File: src/rtl/pipe_ctrl.sv
// Pipeline stall/flush sequencer: merges hazard, fetch-wait, data-wait and mul/div events.
// Latency: Stall*/Flush* are combinational from state and inputs (0 cycles); state is registered.
// Backpressure: data wait holds F/D/E/M, mul/div holds F/D/E; optional PIPE_CTRL_PERF_EN adds counters.
module pipe_ctrl #(
  parameter int MDIV_TIMEOUT = 64,
  parameter int CNT_W        = 32
) (
  input  logic             clk,
  input  logic             rst_n,
  input  logic             lwStall,
  input  logic             PCSrc_E,
  input  logic             MulDivStart_E,
  input  logic             MulDivDone_E,
  input  logic             IMemReady_F,
  input  logic             DMemReq_M,
  input  logic             DMemReady_M,
  output logic             StallF,
  output logic             StallD,
  output logic             StallE,
  output logic             StallM,
  output logic             FlushD,
  output logic             FlushE,
  output logic             FlushM,
  output logic             FlushW,
  output logic             MDivTimeout,
  output logic [CNT_W-1:0] StallCycles,
  output logic [CNT_W-1:0] FlushCount
);

  localparam int TW = $clog2(MDIV_TIMEOUT);
  localparam logic [TW-1:0] TO_LAST = TW'(MDIV_TIMEOUT - 1);
  localparam logic [TW-1:0] TO_ONE  = TW'(1);

  typedef enum logic [1:0] {
    ST_RUN   = 2'd0,
    ST_DWAIT = 2'd1,
    ST_MDIV  = 2'd2
  } state_t;

  state_t        state_q, state_d;
  logic          redir_pend_q, redir_pend_d;
  logic [TW-1:0] mdiv_cnt_q, mdiv_cnt_d;
  logic          mdiv_to_q, mdiv_to_d;
  // Set by reset and cleared by the first clock edge afterwards; keeps the
  // pipeline flushed until the clock has actually started running.
  logic          init_q, init_d;

  logic dmem_wait;
  logic mdiv_exit;
  logic mdiv_timed_out;
  logic rule_data;
  logic rule_mdiv;
  logic redir_set;

  // Event decode shared by the output and next-state logic.
  always_comb begin
    dmem_wait      = DMemReq_M & ~DMemReady_M;
    mdiv_timed_out = (mdiv_cnt_q == TO_LAST);
    // The timeout cycle releases the pipe exactly like a done cycle.
    mdiv_exit      = MulDivDone_E | mdiv_timed_out;
    rule_data      = ~init_q & (((state_q == ST_DWAIT) & ~DMemReady_M) |
                                ((state_q == ST_RUN) & dmem_wait));
    rule_mdiv      = ~init_q & (((state_q == ST_MDIV) & ~mdiv_exit) |
                                ((state_q == ST_RUN) & MulDivStart_E));
    // A redirect only counts once E is free; otherwise the branch re-resolves later.
    redir_set      = ~init_q & ~rule_data & ~rule_mdiv & PCSrc_E & ~IMemReady_F;
  end

  // Priority-resolved stall/flush enables; only the highest active rule drives.
  always_comb begin
    StallF = 1'b0;
    StallD = 1'b0;
    StallE = 1'b0;
    StallM = 1'b0;
    FlushD = 1'b0;
    FlushE = 1'b0;
    FlushM = 1'b0;
    FlushW = 1'b0;
    if (init_q) begin
      FlushD = 1'b1;
      FlushE = 1'b1;
      FlushM = 1'b1;
      FlushW = 1'b1;
    end else begin
      if (rule_data) begin
        StallF = 1'b1;
        StallD = 1'b1;
        StallE = 1'b1;
        StallM = 1'b1;
        FlushW = 1'b1;
      end else if (rule_mdiv) begin
        StallF = 1'b1;
        StallD = 1'b1;
        StallE = 1'b1;
        FlushM = 1'b1;
      end else if (PCSrc_E) begin
        // Redirect beats a same-cycle load-use: the dependent op is squashed.
        FlushD = 1'b1;
        FlushE = 1'b1;
        StallF = ~IMemReady_F;
      end else if (lwStall) begin
        StallF = 1'b1;
        StallD = 1'b1;
        FlushE = 1'b1;
      end else if (!IMemReady_F) begin
        StallF = 1'b1;
        FlushD = 1'b1;
      end
      // The wrong-path fetch still in flight is dropped, including on its completion cycle.
      if (redir_pend_q) begin
        FlushD = 1'b1;
      end
    end
  end

  // Next-state logic for the sequencer, redirect tracking and mul/div watchdog.
  always_comb begin
    state_d      = state_q;
    redir_pend_d = redir_pend_q;
    mdiv_cnt_d   = '0;
    mdiv_to_d    = mdiv_to_q;
    init_d       = 1'b0;

    case (state_q)
      ST_RUN: begin
        if (dmem_wait) begin
          state_d = ST_DWAIT;
        end else if (MulDivStart_E) begin
          state_d = ST_MDIV;
        end
      end
      ST_DWAIT: begin
        if (DMemReady_M) begin
          state_d = ST_RUN;
        end
      end
      ST_MDIV: begin
        if (mdiv_exit) begin
          state_d = ST_RUN;
        end else begin
          mdiv_cnt_d = mdiv_cnt_q + TO_ONE;
        end
        if (mdiv_timed_out && !MulDivDone_E) begin
          mdiv_to_d = 1'b1;
        end
      end
      default: begin
        state_d = ST_RUN;
      end
    endcase

    if (IMemReady_F) begin
      redir_pend_d = 1'b0;
    end else if (redir_set) begin
      redir_pend_d = 1'b1;
    end

    if (init_q) begin
      state_d    = ST_RUN;
      mdiv_cnt_d = '0;
      mdiv_to_d  = 1'b0;
    end
  end

  // Sequencer state registers.
  always_ff @(posedge clk or negedge rst_n) begin
    if (!rst_n) begin
      state_q      <= ST_RUN;
      redir_pend_q <= 1'b0;
      mdiv_cnt_q   <= '0;
      mdiv_to_q    <= 1'b0;
      init_q       <= 1'b1;
    end else begin
      state_q      <= state_d;
      redir_pend_q <= redir_pend_d;
      mdiv_cnt_q   <= mdiv_cnt_d;
      mdiv_to_q    <= mdiv_to_d;
      init_q       <= init_d;
    end
  end

  assign MDivTimeout = mdiv_to_q;

`ifdef PIPE_CTRL_PERF_EN
  localparam logic [CNT_W-1:0] CNT_ONE = CNT_W'(1);

  logic [CNT_W-1:0] stall_cycles_q, stall_cycles_d;
  logic [CNT_W-1:0] flush_count_q, flush_count_d;

  // Free-running event counters; they wrap naturally at 2^CNT_W.
  always_comb begin
    stall_cycles_d = stall_cycles_q;
    flush_count_d  = flush_count_q;
    if (!init_q && StallF) begin
      stall_cycles_d = stall_cycles_q + CNT_ONE;
    end
    if (!init_q && FlushE) begin
      flush_count_d = flush_count_q + CNT_ONE;
    end
  end

  // Performance counter registers.
  always_ff @(posedge clk or negedge rst_n) begin
    if (!rst_n) begin
      stall_cycles_q <= '0;
      flush_count_q  <= '0;
    end else begin
      stall_cycles_q <= stall_cycles_d;
      flush_count_q  <= flush_count_d;
    end
  end

  assign StallCycles = stall_cycles_q;
  assign FlushCount  = flush_count_q;
`else
  assign StallCycles = '0;
  assign FlushCount  = '0;
`endif

endmodule

File: config.mk
export PLATFORM = asap7
export DESIGN_NAME = pipe_ctrl
export DESIGN_NICKNAME = d
export VERILOG_FILES = /design/src/rtl/pipe_ctrl.sv
export SDC_FILE = /design/constraint.sdc
export NUM_CORES = 1
export LEC_CHECK = 0
export BUFFER_PORTS_ARGS = -buffer_cell BUFx2_ASAP7_75t_R
export CAP_MARGIN = 20
export CELL_PAD_IN_SITES_DETAIL_PLACEMENT = 0
export CELL_PAD_IN_SITES_GLOBAL_PLACEMENT = 1
export CORE_MARGIN = 1
export CORE_UTILIZATION = 31
export CORNER = BC
export CTS_BUF_LIST = BUFx8_ASAP7_75t_R
export CTS_CLUSTER_SIZE = 28
export DETAILED_ROUTE_END_ITERATION = 7
export PLACE_DENSITY = 0.95
export SLEW_MARGIN = 20
export SYNTH_ARGS = -nofsm -noshare
export SYNTH_HDL_FRONTEND = slang
export SYNTH_SLANG_ARGS = --single-unit
File: constraint.sdc
# times in ps, capacitances in fF
create_clock -name clk -period 310 [get_ports clk]
set_clock_uncertainty 20 [all_clocks]
set_input_delay 46.5 -clock clk [delete_from_list [all_inputs] [get_ports clk]]
set_output_delay 46.5 -clock clk [all_outputs]
set_load 2 [all_outputs]
==> impl_results.md, run 1 <==
* Die width at 8.595 um
* Largest net degree at the start of global routing at 12
* Starting DRT DRC Count at 13
* Routed len/inst at 1.187 um
* Area grow syn2layout at 12.65%
* Crit path launch type: register
* Register area share after synthesis at 0.3092
* Ratio of cells with drive above 1 in the final layout at 0.2581
* Critical path arrival at ~220 ps
* Syn Inst Count at 124
* Fillers at 250
* Commonest non-fill, non-tap cells in the layout: TIELOx1 (65), BUFx2 (18), DFFASRHQNx1 (11), TIEHIx1 (11), INVx1 (9)
* # DRC at 0
* Pleak at 5.527 nW
* Area fraction in and, or, nand and nor cells after synthesis at 0.1373
* Slowest-stage cell, CP: DFFASRHQNx1
* Core area at between 40 and 50 um2
* Worst Max-Slew Pin Slew at 37.77 ps
* Post-synthesis adder-cell area fraction at 0
* # Post-CTS Setup Buffers at 0
* CP max FO at 6
* H-tree Lvls at 1
* Final total power at 0.0001371 W
* HP Class: input pin to register
* Synthesized cell area at approximately 13 um2
* Final WL at 241 um
* Post-DRT Antenna Nets at 0
* Grt ovf at 0
* Clock latency at the later pin of the worst-skew pair at 32 ps
* Initial core utilization at 0.3185
* Biggest cell delay along the critical path at 53 ps
* Layout Nets at about 170
* Largest family of logic cells by synthesized area: buffers and inverters
* Max Cap Violations at 0
* Period utilisation layout at 0.9162
* Status: complete, no violations
* Crit end category: output pin
* Antenna Cells at 0
* Rows at 24
* Max Freq at 3.521 GHz
* Unrepaired setup endpoints after global routing: no
* Hold_ws at 3.959 ps
* Clk buf depth at 2
* CTS tree: done
* DR pass1 iterations at 2
* DR vias/cell at 4.345
* Synth Register Bits at 11
* Sink Count at 11
* Tmin final at 284.0 ps
* Total count of max-transition violations in the final report at 0
* Vias in the first global route at 901
* Die Y at 8.595 um
* Ys Warns at 1
* Die footprint at 73.87 um2
* Post-synthesis xor/xnor area fraction at 0.02378
* Commonest non-fill, non-tap cell in the layout: TIELOx1
* TritonCTS Buffers at 3
* Synth async-reset ratio at 1.000
* Critical path type: register to output pin
* Via count at 882
* I/O Buffers at 17
* First-pass GRT wire length at 382 um
* Setup_tns at 0 ps
* Post-cts sizing count at 0
* Gr usage total at 0.04115
* Final setup vio count at 0
* Worst path required time at 244 ps
* Post-synthesis compound-gate area fraction at 0.1341
* IO Count at 82
* Root cell of the clock tree: BUFx8
* VDD IR-drop max at 1.757 mV
* Ys flop type: DFFASRHQNx1
* Syn Area/Cell at 0.1088 um2
* Post-synth cell types at 22
* Crit-path cells: OR5x1 > OA211x2 > AO211x2 > OA21x2 > BUFx2
* Post-DP HPWL at 216.4 um
* PwrDens at ~9000 nW/um2
* RD Place Congestion at a little under 0.5
* Clock-pin slew on the worst setup and hold paths at 9 ps
* Relative slew slack at 0.8820
* Final hold vios at 0
-- registers in the layout, summed over array words and instances, names as in the netlist --
signal / count
state_q: 2
redir_pend_q: 1
init_q: 1
mdiv_cnt_q: 6
MDivTimeout: 1
-- where the power goes --
part,leakage (nW),switching [W],internal (W)
clock network,0.473,0.0000192,0.0000444
registers,1.13,0.00000122,0.0000340
logic,3.92,0.0000266,0.0000117
-- cell families after synthesis --
logic type	Yosys count
and+or+nand+nor	20
other	2
AOI/OAI and AO/OA	15
buffers and inverters	74
xor gates and xnor gates	2
DFF	11
-- worst paths after layout --
check,startpoint,endpoint,slack [ps],depth (start not counted)
min,IMemReady_F,redir_pend_q,4,2
max,mdiv_cnt_q[0],StallD,26,5
min in group asynchronous,rst_n,mdiv_cnt_q[2],7,2
min reg2reg,redir_pend_q,redir_pend_q,16,1
max in group asynchronous,rst_n,init_q,238,2
max reg2reg,mdiv_cnt_q[0],state_q[1],135,4
-- critical path: cells and delay by family, from the launching register on --
family / cells / cell delay (ps)
AOI/OAI and AO/OA: 3 / 76
DFF: 1 / 53
and+or+nand+nor: 1 / 40
buffers and inverters: 1 / 15
-- cell usage after synthesis (2+ instances only) --
cell type    count  area [um2]
AND2x2           7      0.6124
AND3x1           5      0.4374
BUFx2           64       4.666
DFFASRHQNx1     11       4.170
INVx1            8      0.3499
NOR2x1           4      0.3499
OA211x2          2      0.2333
OA21x2           4      0.4082
OAI21x1          4      0.4666
OR5x1            2      0.2333
XOR2x2           2      0.3208
-- per-layer routing --
| layer | vias to the layer above | GRT usage | wire (um) |
|---|---|---|---|
| M4 | 51 | 0.03950 | 43 |
| M1 | 314 | - | - |
| M3 | 105 | 0.07511 | 104 |
| M7 | - | 0 | 0 |
| M5 | 2 | 0.02414 | 24 |
| M2 | 410 | 0.06556 | 68 |
| M6 | 0 | 0 | 0 |
-- repair_timing --
| action | in CTS | in global routing |
|---|---|---|
| hold endpoints to repair | 10 | 0 |
| hold buffers | 1 | 0 |
| endpoints found under the setup margin | 0 | 0 |
-- metrics by stage --
stage / std cells / cell area [um2] / setup WS [ps] / util
after detailed placement: 198 / 14.55 / 61.37 / 0.3437
after CTS: 203 / 15.19 / 26.51 / 0.3588
after global placement: 198 / 14.55 / 63.65 / 0.3437
after floorplan: 198 / 16.72 / 71.84 / -
final: 203 / 15.19 / 25.98 / 0.3588
after global routing: 203 / 15.19 / 21.61 / 0.3588
-- area by class of cell --
class	instances	area [um2]	share of cell area
Timing Repair Buffer	19	1.400	0.09213
Clock inverter	1	0.04374	0.002879
Clock buffer	3	0.5249	0.03455
Multi-Input combinational cell	37	3.980	0.2620
Inverter	8	0.3499	0.02303
Tie cell	76	3.324	0.2188
Sequential cell	11	4.170	0.2745
Tap cell	48	1.400	0.09213
No activity file was read; power rests on OpenSTA's default activity.
==> inputs of run 2 (changes only) <==
--- a/config.mk
+++ b/config.mk
@@ -5,17 +5,18 @@
 export SDC_FILE = /design/constraint.sdc
 export NUM_CORES = 1
 export LEC_CHECK = 0
+export ABC_CLOCK_PERIOD_IN_PS = 280
 export BUFFER_PORTS_ARGS = -buffer_cell BUFx2_ASAP7_75t_R
 export CAP_MARGIN = 20
 export CELL_PAD_IN_SITES_DETAIL_PLACEMENT = 0
 export CELL_PAD_IN_SITES_GLOBAL_PLACEMENT = 1
 export CORE_MARGIN = 1
-export CORE_UTILIZATION = 31
+export CORE_UTILIZATION = 29
 export CORNER = BC
 export CTS_BUF_LIST = BUFx8_ASAP7_75t_R
 export CTS_CLUSTER_SIZE = 28
 export DETAILED_ROUTE_END_ITERATION = 7
-export PLACE_DENSITY = 0.95
+export PLACE_DENSITY = 0.94
 export SLEW_MARGIN = 20
 export SYNTH_ARGS = -nofsm -noshare
 export SYNTH_HDL_FRONTEND = slang
==> constraint.sdc (replaced) <==
# times in ps, capacitances in fF
create_clock -name clk -period 280 [get_ports clk]
set_clock_uncertainty 20 [all_clocks]
set_input_delay 42 -clock clk [delete_from_list [all_inputs] [get_ports clk]]
set_output_delay 42 -clock clk [all_outputs]
set_load 2 [all_outputs]
==> run 2 against run 1 <==
  * Combinational power increased by 14%
  * Hold slack lost 1.6 ps
  * Total power increased by 12%
  * Largest cell class unchanged
  * Flip-flop and latch count unchanged
  * Sequential power grew 11%
  * Non-clock buffer count increased by 8
  * Largest power group unchanged
  * Global-route usage shrank 0.28 points
  * Routed wire length increased by 6.2%
  * Core utilization increased by 0.42 points
  * Cell count is 3.9% higher
  * Via count grew 1.1%
  * Register-to-register slack worse by 30 ps
==> impl_results.md, run 2 (synthesized netlist as in run 1, its figures left out) <==
* Status: complete, no violations
* Core area at 43.74 um2
* Starting DRT DRC Count at 6
* Commonest non-fill, non-tap cells in the layout: TIELOx1 (65), BUFx2 (19), DFFASRHQNx1 (11), TIEHIx1 (11), INVx1 (9)
* Period utilisation layout at 0.9778
* CTS tree: done
* Clock-pin slew on the worst setup and hold paths at 9 ps
* Max Cap Violations at 0
* I/O Buffers at 17
* Final total power at 0.0001530 W
* Critical path arrival at roughly 210 ps
* Largest registers: mdiv_cnt_q x6, state_q x2
* Unrepaired setup endpoints after global routing: no
* Post-DP HPWL at 221.4 um
* Area grow syn2layout at 17.73%
* Post-cts sizing count at 0
* H-tree Lvls at 1
* VDD IR-drop max at between 1.5 and 2 mV
* Antenna Cells at 0
* First-pass GRT wire length at 367 um
* Sum of buffers and inverters on the critical path at 1
* Layout Nets at 173
* Ratio of cells with drive above 1 in the final layout at 0.2945
* DR pass1 iterations at 2
* Fillers at 246
* Vias in the first global route at 892
* Clock latency at the later pin of the worst-skew pair at 32 ps
* CP Launch Point: mdiv_cnt_q[0]
* Die Y at 8.819 um
* Worst Max-Slew Pin Slew at 35.38 ps
* Setup_tns at 0 ps
* Crit-path cells: OR5x1 > OA211x2 > AO211x2 > OA21x2 > BUFx2
* Clk buf depth at 2
* Gr usage total at 0.03836
* Final WL at 256 um
* Largest delay share family, worst path: compound AO/OA/AOI/OAI gates
* Root cell of the clock tree: BUFx8
* Pleak at 6.630 nW
* Origin of the critical flop-to-flop path: mdiv_cnt_q[0]
* Max Freq at 3.652 GHz
* Final setup vio count at 0
* Relative slew slack at 0.8894
* Via count at 892
* Die width at between 8 and 9 um
* Crit end category: output pin
* RD Place Congestion at 0.4905
* DR vias/cell at 4.227
* Sink Count at 11
* Tmin final at approximately 270 ps
* Worst path required time at 218 ps
* IO Count at a little over 80
* Initial core utilization at 0.3083
* CP max FO at 6
* Place WS at 35.12 ps
* Cell count after placement at a little under 200
* Crit path launch type: register
* Biggest cell delay along the critical path at 49 ps
* Critical path type: register to output pin
* Total count of max-transition violations in the final report at 0
* Slowest-stage cell, CP: DFFASRHQNx1
* Reg2Reg Setup Slack at 105 ps
* Largest reg by FF count: mdiv_cnt_q
* Die footprint at a little under 80 um2
* Commonest non-fill, non-tap cell in the layout: TIELOx1
* Routed len/inst at between 1 and 1.5 um
* TritonCTS Buffers at 3
* Grt ovf at 0
* Final WS setup at 6.207 ps
* Rows at 24
* Post-DRT Antenna Nets at 0
* Placed Area at 14.55 um2
* Max reg flops at 6
* Final hold vios at 0
* PwrDens at 9639 nW/um2
* HP Class: input pin to async pin
* Final Cell Area at between 15 and 20 um2
* Final cell count without fillers at 211
* Largest net degree at the start of global routing at 12
* # DRC at 0
==> run 2: changes by cell type in the layout (fill, tap and decap cells not counted) <==
cell,change
BUFx3,+7
BUFx2,+1
==> run 2: area by class of cell <==
class                           instances  area [um2]  area share
Clock inverter                          1     0.04374    0.002755
Tie cell                               76       3.324      0.2094
Timing Repair Buffer                   27       2.085      0.1313
Inverter                                8      0.3499     0.02204
Multi-Input combinational cell         37       3.980      0.2507
Clock buffer                            3      0.5249     0.03306
Sequential cell                        11       4.170      0.2626
Tap cell                               48       1.400     0.08815
==> run 2: where the power goes <==
group	internal, W	switching [W]
registers	0.0000376	0.00000132
logic	0.0000138	0.0000298
clock network	0.0000491	0.0000213
==> run 2: worst register-to-register path, delay by kind of cell (launching register included) <==
family | cells | stage delay, ps
and+or+nand+nor | 2 | 48
buffers and inverters | 1 | 20
xor gates and xnor gates | 1 | 26
DFF | 1 | 49
==> run 2: path summary, 6_finish.rpt <==
path / depth (start not counted) / endpoint
max: 5 / StallD
min in group clk: 3 / redir_pend_q
min reg2reg: 1 / redir_pend_q
max in group asynchronous: 2 / init_q
max reg2reg: 4 / mdiv_cnt_q[3]
min: 2 / mdiv_cnt_q[1]
==> run 2: repair_timing <==
item,4_1_cts,5_1_grt
setup buffers,0,7
endpoints found under the setup margin,0,2
hold endpoints to repair,12,0
hold buffers,2,0
==> run 2: routing by layer <==
layer  up-vias  track usage  wire (um)
M1         330            -          -
M2         414      0.05081         62
M3          97      0.07254        120
M4          51      0.04204         47
M5           0      0.02617         25
M6           0            0          0
M7           -            0          0
==> run 2: per-stage QoR <==
step | hold slack, ps | utilization
final | 2.346 | 0.3630
after detailed placement | 17.01 | 0.3327
after CTS | 2.899 | 0.3490
after global placement | 16.92 | 0.3327
after global routing | 3.817 | 0.3630
after floorplan | -3.792 | -
==> inputs of run 3 (changes only) <==
--- a/config.mk
+++ b/config.mk
@@ -5,8 +5,7 @@
 export SDC_FILE = /design/constraint.sdc
 export NUM_CORES = 1
 export LEC_CHECK = 0
-export ABC_CLOCK_PERIOD_IN_PS = 280
-export BUFFER_PORTS_ARGS = -buffer_cell BUFx2_ASAP7_75t_R
+export BUFFER_PORTS_ARGS = -buffer_cell BUFx4_ASAP7_75t_R
 export CAP_MARGIN = 20
 export CELL_PAD_IN_SITES_DETAIL_PLACEMENT = 0
 export CELL_PAD_IN_SITES_GLOBAL_PLACEMENT = 1
@@ -17,6 +16,7 @@
 export CTS_CLUSTER_SIZE = 28
 export DETAILED_ROUTE_END_ITERATION = 7
 export PLACE_DENSITY = 0.94
+export REMOVE_ABC_BUFFERS = 1
 export SLEW_MARGIN = 20
 export SYNTH_ARGS = -nofsm -noshare
 export SYNTH_HDL_FRONTEND = slang
==> run 3 against run 2 <==
  * Non-clock buffer count fell by 3
  * Critical endpoint is now StallF
  * Sequential power about the same
  * Clock power about the same
  * Worst setup slack lost 2.2 ps
  * Register-to-register slack improved by 7 ps
  * Global-route usage up 0.064 points
  * Cell area increased by 1.6%
  * Largest power group unchanged
  * Combinational power up 7.8%
  * Via count down 0.78%
==> impl_results.md, run 3 (synthesized netlist as in run 1, its figures left out) <==
* Initial core utilization at 0.3083
* CTS tree: done
* Multi-input gate area at roughly 4.0 um2
* Sum of buffers and inverters on the critical path at 1
* Crit path launch type: register
* Reg area at 4.170 um2
* H-tree Lvls at 1
* Rows at 24
* Die Y at 8.819 um
* DR vias/cell at 4.255
* Final hold vios at 0
* TritonCTS Buffers at 3
* DR pass1 iterations at 6
* Period utilisation layout at 0.9858
* RD Place Congestion at 0.4874
* Final setup vio count at 0
* Commonest non-fill, non-tap cells in the layout: TIELOx1 (65), BUFx4 (17), DFFASRHQNx1 (11), TIEHIx1 (11), INVx1 (9)
* Starting DRT DRC Count at 28
* Largest reg by FF count: mdiv_cnt_q
* Crit end category: output pin
* Via count at 885
* Placed Area at 15.05 um2
* IO Count at 82
* Worst Max-Slew Pin Slew at 26.01 ps
* Layout Nets at between 150 and 200
* Gr usage total at 0.03901
* Pleak at 6.887 nW
* Post-cts sizing count at 0
* Tmin final at around 280 ps
* Reg2Reg Setup Slack at 111 ps
* Clock-pin slew on the worst setup and hold paths at 8 ps
* Commonest non-fill, non-tap cell in the layout: TIELOx1
* Die footprint at 77.77 um2
* Max Cap Violations at 0
* Grt ovf at 0
* Largest registers: mdiv_cnt_q x6, state_q x2
* Fillers at between 200 and 250
* Status: complete, no violations
* Antenna Cells at 0
* Final cell count without fillers at 208
* Slowest-stage cell, CP: DFFASRHQNx1
* Critical path type: register to output pin
* Cell count after placement at 198
* Post-DRT Antenna Nets at 0
* Core area at 43.74 um2
* Relative slew slack at 0.9187
* Biggest cell delay along the critical path at roughly 46 ps
* Worst path required time at 218 ps
* Largest net degree at the start of global routing at 12
* Sink Count at 11
* HP Class: input pin to register
* Routed len/inst at between 1 and 1.5 um
* Max reg flops at 6
* Vias in the first global route at between 900 and 1000
* CP max FO at 6
* PwrDens at 9693 nW/um2
* Die width at 8.819 um
* I/O Buffers at 17
* Max Freq at 3.623 GHz
* VDD IR-drop max at 2.007 mV
* Ratio of cells with drive above 1 in the final layout at 0.2813
* Area grow syn2layout at 19.57%
* Total count of max-transition violations in the final report at 0
* Root cell of the clock tree: BUFx8
* Clock latency at the later pin of the worst-skew pair at around 32 ps
* Clk buf depth at 2
* Final WL at between 200 and 300 um
* Critical path arrival at 214 ps
* Largest delay share family, worst path: compound AO/OA/AOI/OAI gates
* Post-DP HPWL at 214.4 um
* Crit-path cells: OR5x1 > OA211x2 > AO211x2 > OA21x2 > BUFx4
* # DRC at 0
* Final Cell Area at 16.13 um2
* First-pass GRT wire length at between 300 and 400 um
## run 3: changes by cell type in the layout (fill, tap and decap cells not counted), sizes merged
cell,change
BUF,-3
## run 3: routing by layer
layer	part of all wire	global-route usage	wire length (um)
M6	0	0	0
M7	0	0	0
M5	0.12	0.02506	29
M4	0.18	0.03672	45
M2	0.25	0.05694	62
M3	0.45	0.07500	113
## run 3: metrics by stage
stage	utilization	setup slack [ps]	hold slack (ps)	power (W)	setup TNS (ps)
detailed placement	0.3440	31.43	17.02	0.00008519	0
finish	0.3687	3.974	1.586	0.0001563	0
floorplan	-	43.55	-3.792	0.00007060	0
CTS	0.3627	0.01674	1.549	0.0001564	0
global route	0.3687	-0.9946	1.553	0.0001623	-1.662
global placement	0.3440	34.17	16.99	0.00008519	0
## run 3: final timing paths
kind                                 end          start  cells past startpoint
hold reg to reg             redir_pend_q   redir_pend_q                      1
setup reg to reg           mdiv_cnt_q[3]  mdiv_cnt_q[0]                      4
min in group asynchronous  mdiv_cnt_q[1]          rst_n                      2
hold / removal              redir_pend_q    IMemReady_F                      2
setup / recovery                  StallF  mdiv_cnt_q[3]                      5
max in group asynchronous         init_q          rst_n                      2
## run 3: power by group
| group | total [W] | internal (W) | switching (W) |
|---|---|---|---|
| clock | 0.0000703 | 0.0000491 | 0.0000212 |
| combinational | 0.0000471 | 0.0000173 | 0.0000298 |
| sequential | 0.0000389 | 0.0000377 | 0.00000125 |
| total | 0.000156 | 0.000104 | 0.0000522 |
## run 3: cell type report
| class | count | area share |
|---|---|---|
| clock buffers | 3 | 0.03255 |
| clock inverters | 1 | 0.002712 |
| inverters | 8 | 0.02170 |
| multi-input cells | 37 | 0.2468 |
| flip-flops and latches | 11 | 0.2586 |
| well taps | 48 | 0.08680 |
| tie cells | 76 | 0.2061 |
| repair buffers | 24 | 0.1447 |
## run 3: repair_timing
action | CTS | global route
pin swaps | 0 | 1
hold endpoints to repair | 11 | 0
setup endpoints to repair | 2 | 2
setup buffers | 2 | 3
hold buffers | 1 | 0
